==> config.mk <==
export PLATFORM = ihp-sg13g2
export DESIGN_NAME = press_event_ctrl
export DESIGN_NICKNAME = d
export VERILOG_FILES = /design/src/rtl/press_event_pkg.sv /design/src/rtl/press_timer.sv /design/src/rtl/press_event_ctrl.sv
export SDC_FILE = /design/constraint.sdc
export NUM_CORES = 1
export LEC_CHECK = 0
export BUFFER_PORTS_ARGS = -buffer_cell sg13g2_buf_2
export CORE_MARGIN = 25
export CORE_UTILIZATION = 25
export DETAILED_ROUTE_END_ITERATION = 8
export HOLD_SLACK_MARGIN = 0.05
export PLACE_DENSITY = 0.47
export SLEW_MARGIN = 20
export SYNTH_ARGS = -nofsm -noshare
export SYNTH_HDL_FRONTEND = slang
export SYNTH_SLANG_ARGS = --single-unit
==> constraint.sdc <==
create_clock -name clk -period 3.7 [get_ports clk]
set_clock_uncertainty 0.15 [all_clocks]
set_input_delay 0.555 -clock clk [delete_from_list [all_inputs] [get_ports clk]]
set_output_delay 0.555 -clock clk [all_outputs]
set_load 0.005 [all_outputs]
==> src/rtl/press_event_pkg.sv <==
// ============================================================================
//  Module   : press_event_pkg
//  Purpose  : Shared state and counter-action encodings for press_event_ctrl.
//  Revision : 1.0  initial release
// ============================================================================
`default_nettype none

package press_event_pkg;

    typedef enum logic [2:0] {
        ST_IDLE      = 3'd0,
        ST_PRESS1    = 3'd1,
        ST_WAIT2     = 3'd2,
        ST_PRESS2    = 3'd3,
        ST_LONG_HOLD = 3'd4
    } state_e;

    typedef enum logic [1:0] {
        ACT_NONE = 2'd0,
        ACT_INC  = 2'd1,
        ACT_DEC  = 2'd2,
        ACT_CLR  = 2'd3
    } cnt_act_e;

endpackage

`default_nettype wire

==> src/rtl/press_timer.sv <==
// ============================================================================
//  Module   : press_timer
//  Purpose  : Clock prescaler plus saturating tick counter, cleared on demand.
//  Revision : 1.0  initial release
// ============================================================================
`default_nettype none

module press_timer #(
    parameter int unsigned TICK_DIV = 1000,
    parameter int unsigned TICK_MAX = 4000,
    parameter int unsigned TICK_W   = 12
) (
    input  logic              clk,
    input  logic              rst,
    input  logic              clear,
    output logic [TICK_W-1:0] ticks,
    output logic              tick
);

    localparam int unsigned PW = (TICK_DIV > 1) ? $clog2(TICK_DIV) : 1;

    logic [PW-1:0]     presc_q;
    logic [PW-1:0]     presc_d;
    logic [TICK_W-1:0] ticks_q;
    logic [TICK_W-1:0] ticks_d;

    assign tick  = (32'(presc_q) == TICK_DIV - 1);
    assign ticks = ticks_q;

    always_comb begin
        presc_d = tick ? '0 : presc_q + 1'b1;
        ticks_d = ticks_q;
        if (tick && (32'(ticks_q) != TICK_MAX)) begin
            ticks_d = ticks_q + 1'b1;
        end
        // Clearing restarts the prescaler too, so no partial tick carries over.
        if (clear) begin
            presc_d = '0;
            ticks_d = '0;
        end
    end

    always_ff @(posedge clk) begin
        if (rst) begin
            presc_q <= '0;
            ticks_q <= '0;
        end else begin
            presc_q <= presc_d;
            ticks_q <= ticks_d;
        end
    end

endmodule

`default_nettype wire

==> src/rtl/press_event_ctrl.sv <==
// ============================================================================
//  Module   : press_event_ctrl
//  Purpose  : Classifies debounced presses as short/long/double, emits event
//             pulses and sequences a wrap-around mode counter.
//  Revision : 1.0  initial release
// ============================================================================
`default_nettype none

module press_event_ctrl
    import press_event_pkg::*;
#(
    parameter int unsigned TICK_DIV   = 1000,
    parameter int unsigned SHORT_MAX  = 2000,
    parameter int unsigned LONG_MIN   = 4000,
    parameter int unsigned DOUBLE_GAP = 300,
    parameter int unsigned CNT_W      = 3
) (
    input  logic             clk,
    input  logic             rst,
    input  logic             pb_down,
    input  logic             pb_up,
    input  logic             pb_state,
    output logic             evt_short,
    output logic             evt_long,
    output logic             evt_double,
    output logic             long_active,
    output logic [CNT_W-1:0] count,
    output logic             busy
);

    localparam int unsigned TICK_W = $clog2(LONG_MIN + 1);

    state_e            state_q;
    state_e            state_d;
    cnt_act_e          act;
    logic              evt_short_q, evt_short_d;
    logic              evt_long_q,  evt_long_d;
    logic              evt_double_q, evt_double_d;
    logic              long_active_q;
    logic              busy_q;
    logic [CNT_W-1:0]  count_q;
    logic [CNT_W-1:0]  count_d;
    logic [TICK_W-1:0] w_ticks;
    logic [31:0]       w_ticks_ext;
    logic              w_tick_unused;
    logic              w_clear;
    logic              w_down;
    logic              w_rel;

    press_timer #(
        .TICK_DIV (TICK_DIV),
        .TICK_MAX (LONG_MIN),
        .TICK_W   (TICK_W)
    ) u_timer (
        .clk   (clk),
        .rst   (rst),
        .clear (w_clear),
        .ticks (w_ticks),
        .tick  (w_tick_unused)
    );

    assign w_ticks_ext = 32'(w_ticks);
    // A simultaneous release wins; the coincident press strobe is dropped.
    assign w_down      = pb_down & ~pb_up;
    assign w_rel       = pb_up | pb_state;
    assign w_clear     = (state_d != state_q);

    always_comb begin
        state_d      = state_q;
        act          = ACT_NONE;
        evt_short_d  = 1'b0;
        evt_long_d   = 1'b0;
        evt_double_d = 1'b0;
        case (state_q)
            ST_IDLE: begin
                if (w_down) state_d = ST_PRESS1;
            end
            ST_PRESS1: begin
                if (w_ticks_ext >= LONG_MIN) begin
                    evt_long_d = 1'b1;
                    act        = ACT_CLR;
                    state_d    = ST_LONG_HOLD;
                end else if (w_rel) begin
                    state_d = (w_ticks_ext <= SHORT_MAX) ? ST_WAIT2 : ST_IDLE;
                end
            end
            ST_WAIT2: begin
                if (w_down && (w_ticks_ext < DOUBLE_GAP)) begin
                    state_d = ST_PRESS2;
                end else if (w_ticks_ext >= DOUBLE_GAP) begin
                    evt_short_d = 1'b1;
                    act         = ACT_INC;
                    state_d     = ST_IDLE;
                end
            end
            ST_PRESS2: begin
                if (w_rel) begin
                    evt_double_d = 1'b1;
                    act          = ACT_DEC;
                    state_d      = ST_IDLE;
                end
            end
            ST_LONG_HOLD: begin
                if (w_rel) state_d = ST_IDLE;
            end
            default: state_d = ST_IDLE;
        endcase
    end

    always_comb begin
        count_d = count_q;
        case (act)
            ACT_INC:  count_d = count_q + 1'b1;
            ACT_DEC:  count_d = count_q - 1'b1;
            ACT_CLR:  count_d = '0;
            default:  count_d = count_q;
        endcase
    end

    always_ff @(posedge clk) begin
        if (rst) begin
            state_q       <= ST_IDLE;
            evt_short_q   <= 1'b0;
            evt_long_q    <= 1'b0;
            evt_double_q  <= 1'b0;
            long_active_q <= 1'b0;
            busy_q        <= 1'b0;
            count_q       <= '0;
        end else begin
            state_q       <= state_d;
            evt_short_q   <= evt_short_d;
            evt_long_q    <= evt_long_d;
            evt_double_q  <= evt_double_d;
            long_active_q <= (state_d == ST_LONG_HOLD);
            busy_q        <= (state_d != ST_IDLE);
            count_q       <= count_d;
        end
    end

    assign evt_short   = evt_short_q;
    assign evt_long    = evt_long_q;
    assign evt_double  = evt_double_q;
    assign long_active = long_active_q;
    assign busy        = busy_q;
    assign count       = count_q;

endmodule

`default_nettype wire

==> impl_results.md, run 1 <==
- Hold_buf cts: 0
- Rel. slew slack: 80.2%
- I/O Pins: 13
- Sink Count: 32
- Switching part of the total: 15.1%
- Count of non-filler cells in the finished layout: 235
- Mean Syn Cell Area: between 15 and 20 um2
- Compound-gate portion of the synthesized area: 6.03%
- Core ar.: 0.0123 mm2
- DRC: 0
- Seq cells post-synth: 32
- Combinational Power Share: ~3.4%
- Clock transition at the registers of the reported paths: roughly 0.040 ns
- Largest delay share family, worst path: compound AO/OA/AOI/OAI gates
- Top cells by area, synth: dfrbpq_1, xor2_1, nor2_1, nand2_1, nand4_1
- Worst-margin pin slew: 0.496 ns
- Simple-gate area share of the yosys netlist: 29.4%
- Clock Latency Late Sink: 0.23 ns
- Unrepaired setup endpoints after global routing: no
- Mux contribution to synthesized area: 1.15%
- Data arrival time of the critical path: 2.03 ns
- Pleak: 548 nW
- Flop pwr share: between 70 and 80%
- TAP cells: 0
- Total die area: 0.0264 mm2
- Crit Path Class: flop to flop
- Final setup viols: 0
- Starting Density: 25.8%
- Metal2 WL: roughly 2600 um
- Initial drt markers: 66
- Share of the yosys chip area belonging to registers: between 40% and 50%
- Hold Vio Cnt, Final: 0
- Min Tclk post-route: 2.08 ns
- Vias in the first global route: 1360
- Tcrit/Tclk final: 56.2%
- Hpwl dp: 3600 um
- Pwr per Cell Area: 188 mW/mm2
- H-tree levels: 3
- Worst setup EP type: flop
- Clock Root Buffer: buf_4
- Mapped cell area: 0.00316 mm2
- Largest family of logic cells by synthesized area: simple AND/OR/NAND/NOR gates
- # resized after CTS: 0
- Placed Cells: ~230
- Ys Warns: 1
- Top-area cell type share of the netlist area: ~50%
- Gate Count Post-Synth: 184
- Metal3 wire length: between 2000 and 2500 um
- Antenna cells: 0
- Post-CTS Repair Setup Buffers: 0
- Synthesis-to-layout area growth: 13.1%
- CTS Buf Count: 9
- First-pass GRT wire length: approximately 7900 um
- WL Metal4: about 21 um
- Setup WS post-layout: 1.62 ns
- Die width: roughly 160 um
- Required time of the worst setup path: 3.65 ns
- Status: completed
- Post-Route WL: 4770 um
- Initial antenna violation count: 0
- Max stage delay on crit path: 0.43 ns
- CP bufs+invs: 3
- RD Place Congestion: 0.473
- Worst hold path type: flop to flop
- CP most frequent cell: buf_1
- PortBufs: 12
- Nets@finish: 242
- CTS Buffer Depth: 2
- Fin Hold WS: 0.171 ns
- CP Launch Type: flop
- Final Max Slew Viols: 0
- Total GRT Usage: 2.78%
- Non-Filler Cell Area, Final: 0.00357 mm2
- Area share of xor/xnor cells in the synthesized design: 9.66%
- Crit-path cells: a21o_1 -> a221oi_1 -> a21o_1 -> nand3_1 -> buf_1 -> buf_1 -> buf_1 -> nor2_1
- Die Y: 162 um
- Max frequency: 481 MHz
- Max-fanout violation count: 0
- Pin count of the biggest net entering global routing: 9
- CTS tree: done
- Cell taking the most area after synthesis: dfrbpq_1
- Placed Area: between 0.003 and 0.004 mm2
- GRT overflow: 0
- First-pass DRT Iterations: 4
- Max Cap Viol: 0
- Net Sw Power: 0.102 mW
- Internal Dissipation: 0.571 mW
- Post-route ant nets: 0
- Clk pwr share: 25.5%
- Commonest cells after routing, fill and taps aside: dfrbpq_1, tiehi, nor2_1, xor2_1, buf_2
- Crit-path slowest cell: a221oi_1
- Detailed-route via count: 1290
- Netlist cell types: 31
- Crit Path Max Fanout: 8
- Via/cell ratio: 5.49
- FP Rows: 29
- Setup_tns: 0 ns
- Drt wl/cell: just over 20 um
- Share of post-route cells with drive strength above 1: 11.5%
- Max IR drop VDD: roughly 970 uV
- Pre-CTS setup slack: approximately 1.6 ns
## cells by family (layout without fill, tap and decap cells)
family | Yosys count | count (layout)
simple gates | 98 | 98
flops | 32 | 32
xor+xnor | 21 | 21
compound gates | 18 | 18
buf+inv | 12 | 32
mux | 2 | 2
other cells | 1 | 32
## worst reg2reg max path, delay by kind of cell (launching register included)
kind / cells / stage delay (ns)
AO/OA/AOI/OAI: 3 / 0.79
flip-flops: 1 / 0.22
AND/OR/NAND/NOR: 2 / 0.27
buffers and inverters: 3 / 0.52
## power groups by stage
| stage | sequential [mW] | combinational [mW] | clock (mW) |
|---|---|---|---|
| after floorplan | 0.482 | 0.0193 | 0 |
| after global placement | 0.483 | 0.0229 | 0 |
| after detailed placement | 0.483 | 0.0230 | 0 |
| after CTS | 0.478 | 0.0231 | 0.181 |
| after global routing | 0.478 | 0.0268 | 0.194 |
| final | 0.478 | 0.0231 | 0.172 |
## final timing paths
| path | depth (start not counted) | start | end | slack, ns |
|---|---|---|---|---|
| setup / recovery | 8 | u_timer.ticks[3] | u_timer.ticks[0] | 1.62 |
| hold / removal | 1 | u_timer.presc_q[0] | u_timer.presc_q[0] | 0.17 |
| setup reg to reg | 8 | u_timer.ticks[3] | u_timer.ticks[0] | 1.62 |
| hold reg to reg | 1 | u_timer.presc_q[0] | u_timer.presc_q[0] | 0.17 |
## stage by stage
stage / utilization (%) / power [mW]
6_report: 29.1 / 0.673
5_1_grt: 29.1 / 0.699
4_1_cts: 29.1 / 0.682
3_5_place_dp: 28.1 / 0.506
3_3_place_gp: 28.1 / 0.506
2_1_floorplan: - / 0.502
## metal layers
layer	up-vias	GRT usage, %	share of wire [%]
Metal3	6	4.36	44
Metal4	0	0	0.44
Metal2	555	7.05	55
Metal1	729	-	-
Metal5	-	0	0
## registers in the layout, summed over array words and instances, names as in the netlist
| register | count |
|---|---|
| count | 3 |
| evt_double | 1 |
| u_timer.presc_q | 10 |
| busy | 1 |
| state_q | 3 |
| evt_long | 1 |
| evt_short | 1 |
| u_timer.ticks | 12 |
## Yosys cell counts
library cell and n:
a21o_1 3, a21oi_1 4, a221oi_1 3, and2_1 3
and3_1 5, and4_1 2, buf_1 2, buf_2 2
buf_4 1, buf_8 2, dfrbpq_1 32, inv_1 5
mux2_1 2, nand2_1 11, nand2b_1 5, nand3_1 8
nand4_1 7, nor2_1 30, nor2_2 1, nor2b_1 1
nor3_1 6, nor3_2 4, nor4_1 4, nor4_2 1
o21ai_1 8, or2_1 5, or3_1 3, or4_1 2
tiehi 1, xnor2_1 4, xor2_1 17
## final cells by class
| type | instances | area (um2) |
|---|---|---|
| clock buffers | 9 | 131 |
| fillers | 851 | 8690 |
| inverters | 5 | 27.2 |
| multi-input cells | 139 | 1460 |
| flip-flops and latches | 32 | 1570 |
| tie cells | 32 | 232 |
| repair buffers | 18 | 152 |
Note: power is estimated with default switching activity, not from simulation.
==> inputs of run 2 (changes only) <==
Settings changed: ABC_AREA set to 1, PLACE_DENSITY 0.47 to 0.48.
Clock period 3.7 ns to 1.77 ns, I/O delays scaled along.
==> impl_results.md, run 2 <==
- Reg2reg end: u_timer.presc_q[3]
- Most instantiated cells after synthesis: nand2_1, dfrbpq_1, nor2_1
- Final Max Slew Viols: 0
- Data arrival time of the critical path: about 1.4 ns
- Mapped cell area: ~0.0033 mm2
- Pwr per Cell Area: 372 mW/mm2
- Compound-gate portion of the synthesized area: 4.14%
- Starting Density: 25.6%
- Rel. slew slack: 92.5%
- Simple-gate area share of the yosys netlist: 33.7%
- Worst setup EP type: flop
- H-tree levels: 3
- Share of post-route cells with drive strength above 1: 21.9%
- Crit Path Max Fanout: 6
- Worst reg-to-reg path cell count: 9
- Post-route ant nets: 0
- Leading cell type in the layout, fill and taps excluded: nand2_1
- Area share of xor/xnor cells in the synthesized design: a little under a tenth
- Post-CTS Repair Setup Buffers: 0
- Detailed-route via count: 1339
- Synth Flop Type: dfrbpq_1
- Clock transition at the registers of the reported paths: 0.04 ns
- Top cells by area, synth: dfrbpq_1, nand2_1, nor2_1, xnor2_1, nor2b_2
- First-pass GRT wire length: approximately 7800 um
- Non-Filler Cell Area, Final: 0.00379 mm2
- Total die area: about 0.027 mm2
- Worst-margin pin slew: 0.188 ns
- WL Metal4: 19 um
- Placed Area: 0.00366 mm2
- Crit Path Class: flop to flop
- Mean Syn Cell Area: 15.1 um2
- Final core occ: 29.1%
- Largest register FFs: 12
- FP Rows: 30
- Max Cap Viol: 0
- CP Launch Type: flop
- Fin Hold WS: 0.0762 ns
- Pleak: 579 nW
- Final setup viols: 0
- Setup_tns: 0 ns
- Most common cell in the synthesized netlist: nand2_1
- Pin count of the biggest net entering global routing: 9
- CTS Buffer Depth: 2
- Status: completed
- Unrepaired setup endpoints after global routing: no
- Tcrit/Tclk final: 82.6%
- # resized after CTS: 0
- RD Place Congestion: 0.449
- Synthesis-to-layout area growth: 13.7%
- Vias in the first global route: 1387
- Worst hold path type: primary input to flop
- Min Tclk post-route: roughly 1.5 ns
- Flop2flop setup slack: 0.31 ns
- Hpwl dp: 3780 um
- Hold Startpoint: rst
- Mux contribution to synthesized area: 0%
- Commonest cells after routing, fill and taps aside: nand2_1, dfrbpq_1, tiehi, nor2_1, inv_1
- Metal2 WL: 2520 um
- DRC: 0
- CTS Buf Count: 9
- Top-area cell type share of the netlist area: 47.1%
- Max layer used: Metal4
- Hold_buf cts: 0
- Initial drt markers: 51
- I/O Pins: 13
- CTS tree: done
- TAP cells: 0
- Required time of the worst setup path: 1.72 ns
- First-pass DRT Iterations: 4
- Largest family of logic cells by synthesized area: simple AND/OR/NAND/NOR gates
- Sink Count: 32
- Hold EP: count[1]
- Initial antenna violation count: 0
- Die Y: around 170 um
- Ys Warns: 1
- Max frequency: 684 MHz
- Via/cell ratio: 4.89
- Netlist cell types: 25
- Clock Latency Late Sink: 0.22 ns
- Die width: 165 um
- Core ar.: 0.0130 mm2
- Gate Count Post-Synth: 220
- Post-Route WL: 4740 um
- Hold depth: 2
- Metal3 wire length: approximately 2200 um
- Total GRT Usage: 2.63%
- Max IR drop VDD: between 2000 and 2500 uV
- Share of the yosys chip area belonging to registers: 47.1%
- Clock Root Buffer: buf_4
- GRT overflow: 0
- Seq cells post-synth: 32
- Nets@finish: 281
- Hold Vio Cnt, Final: 0
- Worst r2r src: u_timer.ticks[7]
- Cell taking the most area after synthesis: dfrbpq_1
- PortBufs: 12
- Drt wl/cell: 17.3 um
- Antenna cells: 0
- Max-fanout violation count: 0
-- run 2: area by class of cell --
class	instances	area, um2
clock buffer	9	131
multi-input combinational	161	1580
sequential	32	1570
timing repair buffer	17	145
tie	32	232
fill	917	9220
inverter	23	132
-- run 2: worst max path at each step --
stage	from	to	cells after the start	slack [ns]
after floorplan	pb_up	u_timer.presc_q[0]	10	0.54
after global placement	pb_up	u_timer.presc_q[0]	11	0.26
after detailed placement	pb_up	u_timer.presc_q[3]	11	0.27
after CTS	u_timer.ticks[7]	u_timer.presc_q[3]	9	0.29
after global routing	u_timer.ticks[7]	u_timer.presc_q[0]	9	0.16
final	u_timer.ticks[7]	u_timer.presc_q[3]	9	0.31
-- run 2: worst max-delay path, cell delays in order (launching register included) --
cell and delay (ns):
dfrbpq_1 0.25, nand2_1 0.11, nor3_1 0.16, a21oi_1 0.14
nand2_2 0.06, nand2_2 0.05, nor2_2 0.08, nand3_1 0.11
buf_1 0.17, nor2b_2 0.07
-- run 2: routing by layer --
metal | up-vias | global-route usage [%]
Metal1 | 783 | -
Metal2 | 550 | 6.17
Metal3 | 6 | 4.51
Metal5 | - | 0
Metal4 | 0 | 0
-- run 2: kinds of logic (layout without fill, tap and decap cells) --
family / after synthesis / in the layout
simple gates: 124 / 124
flops: 32 / 32
buf+inv: 26 / 49
xor+xnor: 22 / 22
compound gates: 15 / 15
other cells: 1 / 32
-- run 2: report_power, final --
part / internal [mW] / switching (mW)
Combinational: 0.0245 / 0.0400
Clock: 0.185 / 0.165
Sequential: 0.990 / 0.00462
Total: 1.20 / 0.210
-- run 2: metrics by stage --
step | power, mW | cells | worst slack, ns
finish | 1.41 | 274 | 0.309
global route | 1.46 | 274 | 0.164
CTS | 1.43 | 274 | 0.293
detailed placement | 1.07 | 265 | 0.271
global placement | 1.07 | 265 | 0.257
floorplan | 1.05 | 251 | 0.542
==> inputs of run 3 (changes only) <==
Clock period 1.77 ns to 1.25 ns, I/O delays scaled along.
==> impl_results.md, run 3 (same netlist as run 2, synthesis figures left out) <==
- FP Rows: 30
- Fillers: 887
- Max-fanout violation count: 0
- Via/cell ratio: 4.45
- Min Tclk post-route: ~1.3 ns
- Required time of the worst setup path: 1.20 ns
- Largest register FFs: 12
- Pin count of the biggest net entering global routing: 9
- First-pass GRT wire length: 9260 um
- Pre-CTS setup slack: -0.137 ns
- Sink Count: 32
- Tcrit/Tclk final: 105%
- Antenna cells: 0
- Commonest cells after routing, fill and taps aside: buf_1, tiehi, nand2_1, dfrbpq_1, nor2_1
- Die Y: 165 um
- Hold Vio Cnt, Final: 0
- Rel. slew slack: 94.0%
- Status: finished with violations
- Setup_tns: -0.859 ns
- Data arrival time of the critical path: ~1.3 ns
- Pwr per Cell Area: 449 mW/mm2
- Max Cap Viol: 0
- Clock Latency Late Sink: 0.22 ns
- GRT overflow: 0
- Net Sw Power: 0.309 mW
- Drt wl/cell: 15.7 um
- I/O Pins: 13
- Switching part of the total: 15.2%
- PortBufs: 12
- Nets@finish: 357
- Synthesis-to-layout area growth: 36.1%
- Fin Hold WS: approximately 0.06 ns
- Setup WS post-layout: -0.0669 ns
- Worst hold path type: primary input to flop
- Hpwl dp: 4270 um
- Max frequency: 759 MHz
- Leading cell type in the layout, fill and taps excluded: buf_1
- Worst setup EP type: flop
- TAP cells: 0
- Initial drt markers: between 60 and 70
- H-tree levels: 3
- Placed Cells: ~330
- Combinational Power Share: 6.4%
- Detailed-route via count: 1556
- Failing checks: setup timing
- Crit Path Max Fanout: 5
- Core ar.: between 0.01 and 0.015 mm2
- Post-Route WL: roughly 5500 um
- Count of non-filler cells in the finished layout: 350
- Final Max Slew Viols: 0
- CP Launch Type: flop
- First-pass DRT Iterations: 4
- Final setup viols: 23
- Starting Density: 25.6%
- Die width: 165 um
- DRC: 0
- Pleak: 541 nW
- RD Place Congestion: 0.461
- Internal Dissipation: 1.73 mW
- Clk pwr share: 24.5%
- CTS Buf Count: 9
- CTS Buffer Depth: 2
- Worst-margin pin slew: between 0.1 and 0.15 ns
- Max IR drop VDD: around 5200 uV
- Crit Path Class: flop to flop
- Vias in the first global route: 1668
- Clock transition at the registers of the reported paths: 0.04 ns
- Post-route ant nets: 0
- Total GRT Usage: approximately 3.1%
- Unrepaired setup endpoints after global routing: yes
- Share of post-route cells with drive strength above 1: 28.0%
- Initial antenna violation count: 0
- CTS tree: done
- Flop pwr share: 69.1%
- Pwr Total: 2.04 mW
- Total die area: 0.0274 mm2
- Clock Root Buffer: buf_4
[run 3: critical path, cell delays in order (launching register included)]
cell,delay (ns)
dfrbpq_2,0.20
buf_2,0.08
nand2_2,0.06
inv_2,0.03
nand3_1,0.12
nand2_2,0.07
nor2b_1,0.05
nand2_2,0.04
nand2_2,0.05
nor2_2,0.07
nand3_1,0.11
buf_4,0.12
nor2b_2,0.05
[run 3: cell type report]
cell class | count | area, um2 | area share (%)
Tie cell | 32 | 232 | 5.12
Inverter | 23 | 134 | 2.96
Clock buffer | 9 | 131 | 2.88
Timing Repair Buffer | 93 | 797 | 17.6
Sequential cell | 32 | 1580 | 34.9
Multi-Input combinational cell | 161 | 1660 | 36.6
[run 3: path summary, 6_finish.rpt]
path                         start                 end  slack, ns  depth (start not counted)
setup reg to reg  u_timer.ticks[7]  u_timer.presc_q[3]      -0.07                         12
setup / recovery  u_timer.ticks[7]  u_timer.presc_q[3]      -0.07                         12
hold / removal                 rst          state_q[0]       0.06                          4
hold reg to reg   u_timer.ticks[1]    u_timer.ticks[1]       0.18                          2
[run 3: power groups by stage]
stage / registers, mW / logic [mW] / clock network [mW]
floorplan: 1.42 / 0.0705 / 0
global placement: 1.42 / 0.115 / 0
detailed placement: 1.42 / 0.116 / 0
CTS: 1.41 / 0.127 / 0.526
global route: 1.41 / 0.147 / 0.562
finish: 1.41 / 0.130 / 0.500
[run 3: repair_timing]
action                                  CTS  global route
pin swaps                                14             7
setup buffers                            10             2
cloned                                    0             0
endpoints found under the setup margin   26            28
hold endpoints to repair                  1             0
gates resized for setup                  30             5
hold buffers                              1             0
[run 3: routing by layer]
layer	part of all wire [%]	global-route usage, %	wire [um]	up-vias
Metal5	0	0	0	-
Metal1	-	-	-	939
Metal4	0.91	0	50	0
Metal3	42	4.98	2290	8
Metal2	58	7.60	3160	609
[run 3: through the flow]
step	cell area [um2]	utilization, %
after floorplan	3560	-
after global placement	4150	31.9
after detailed placement	4150	31.9
after CTS	4500	34.6
after global routing	4530	34.9
final	4530	34.9
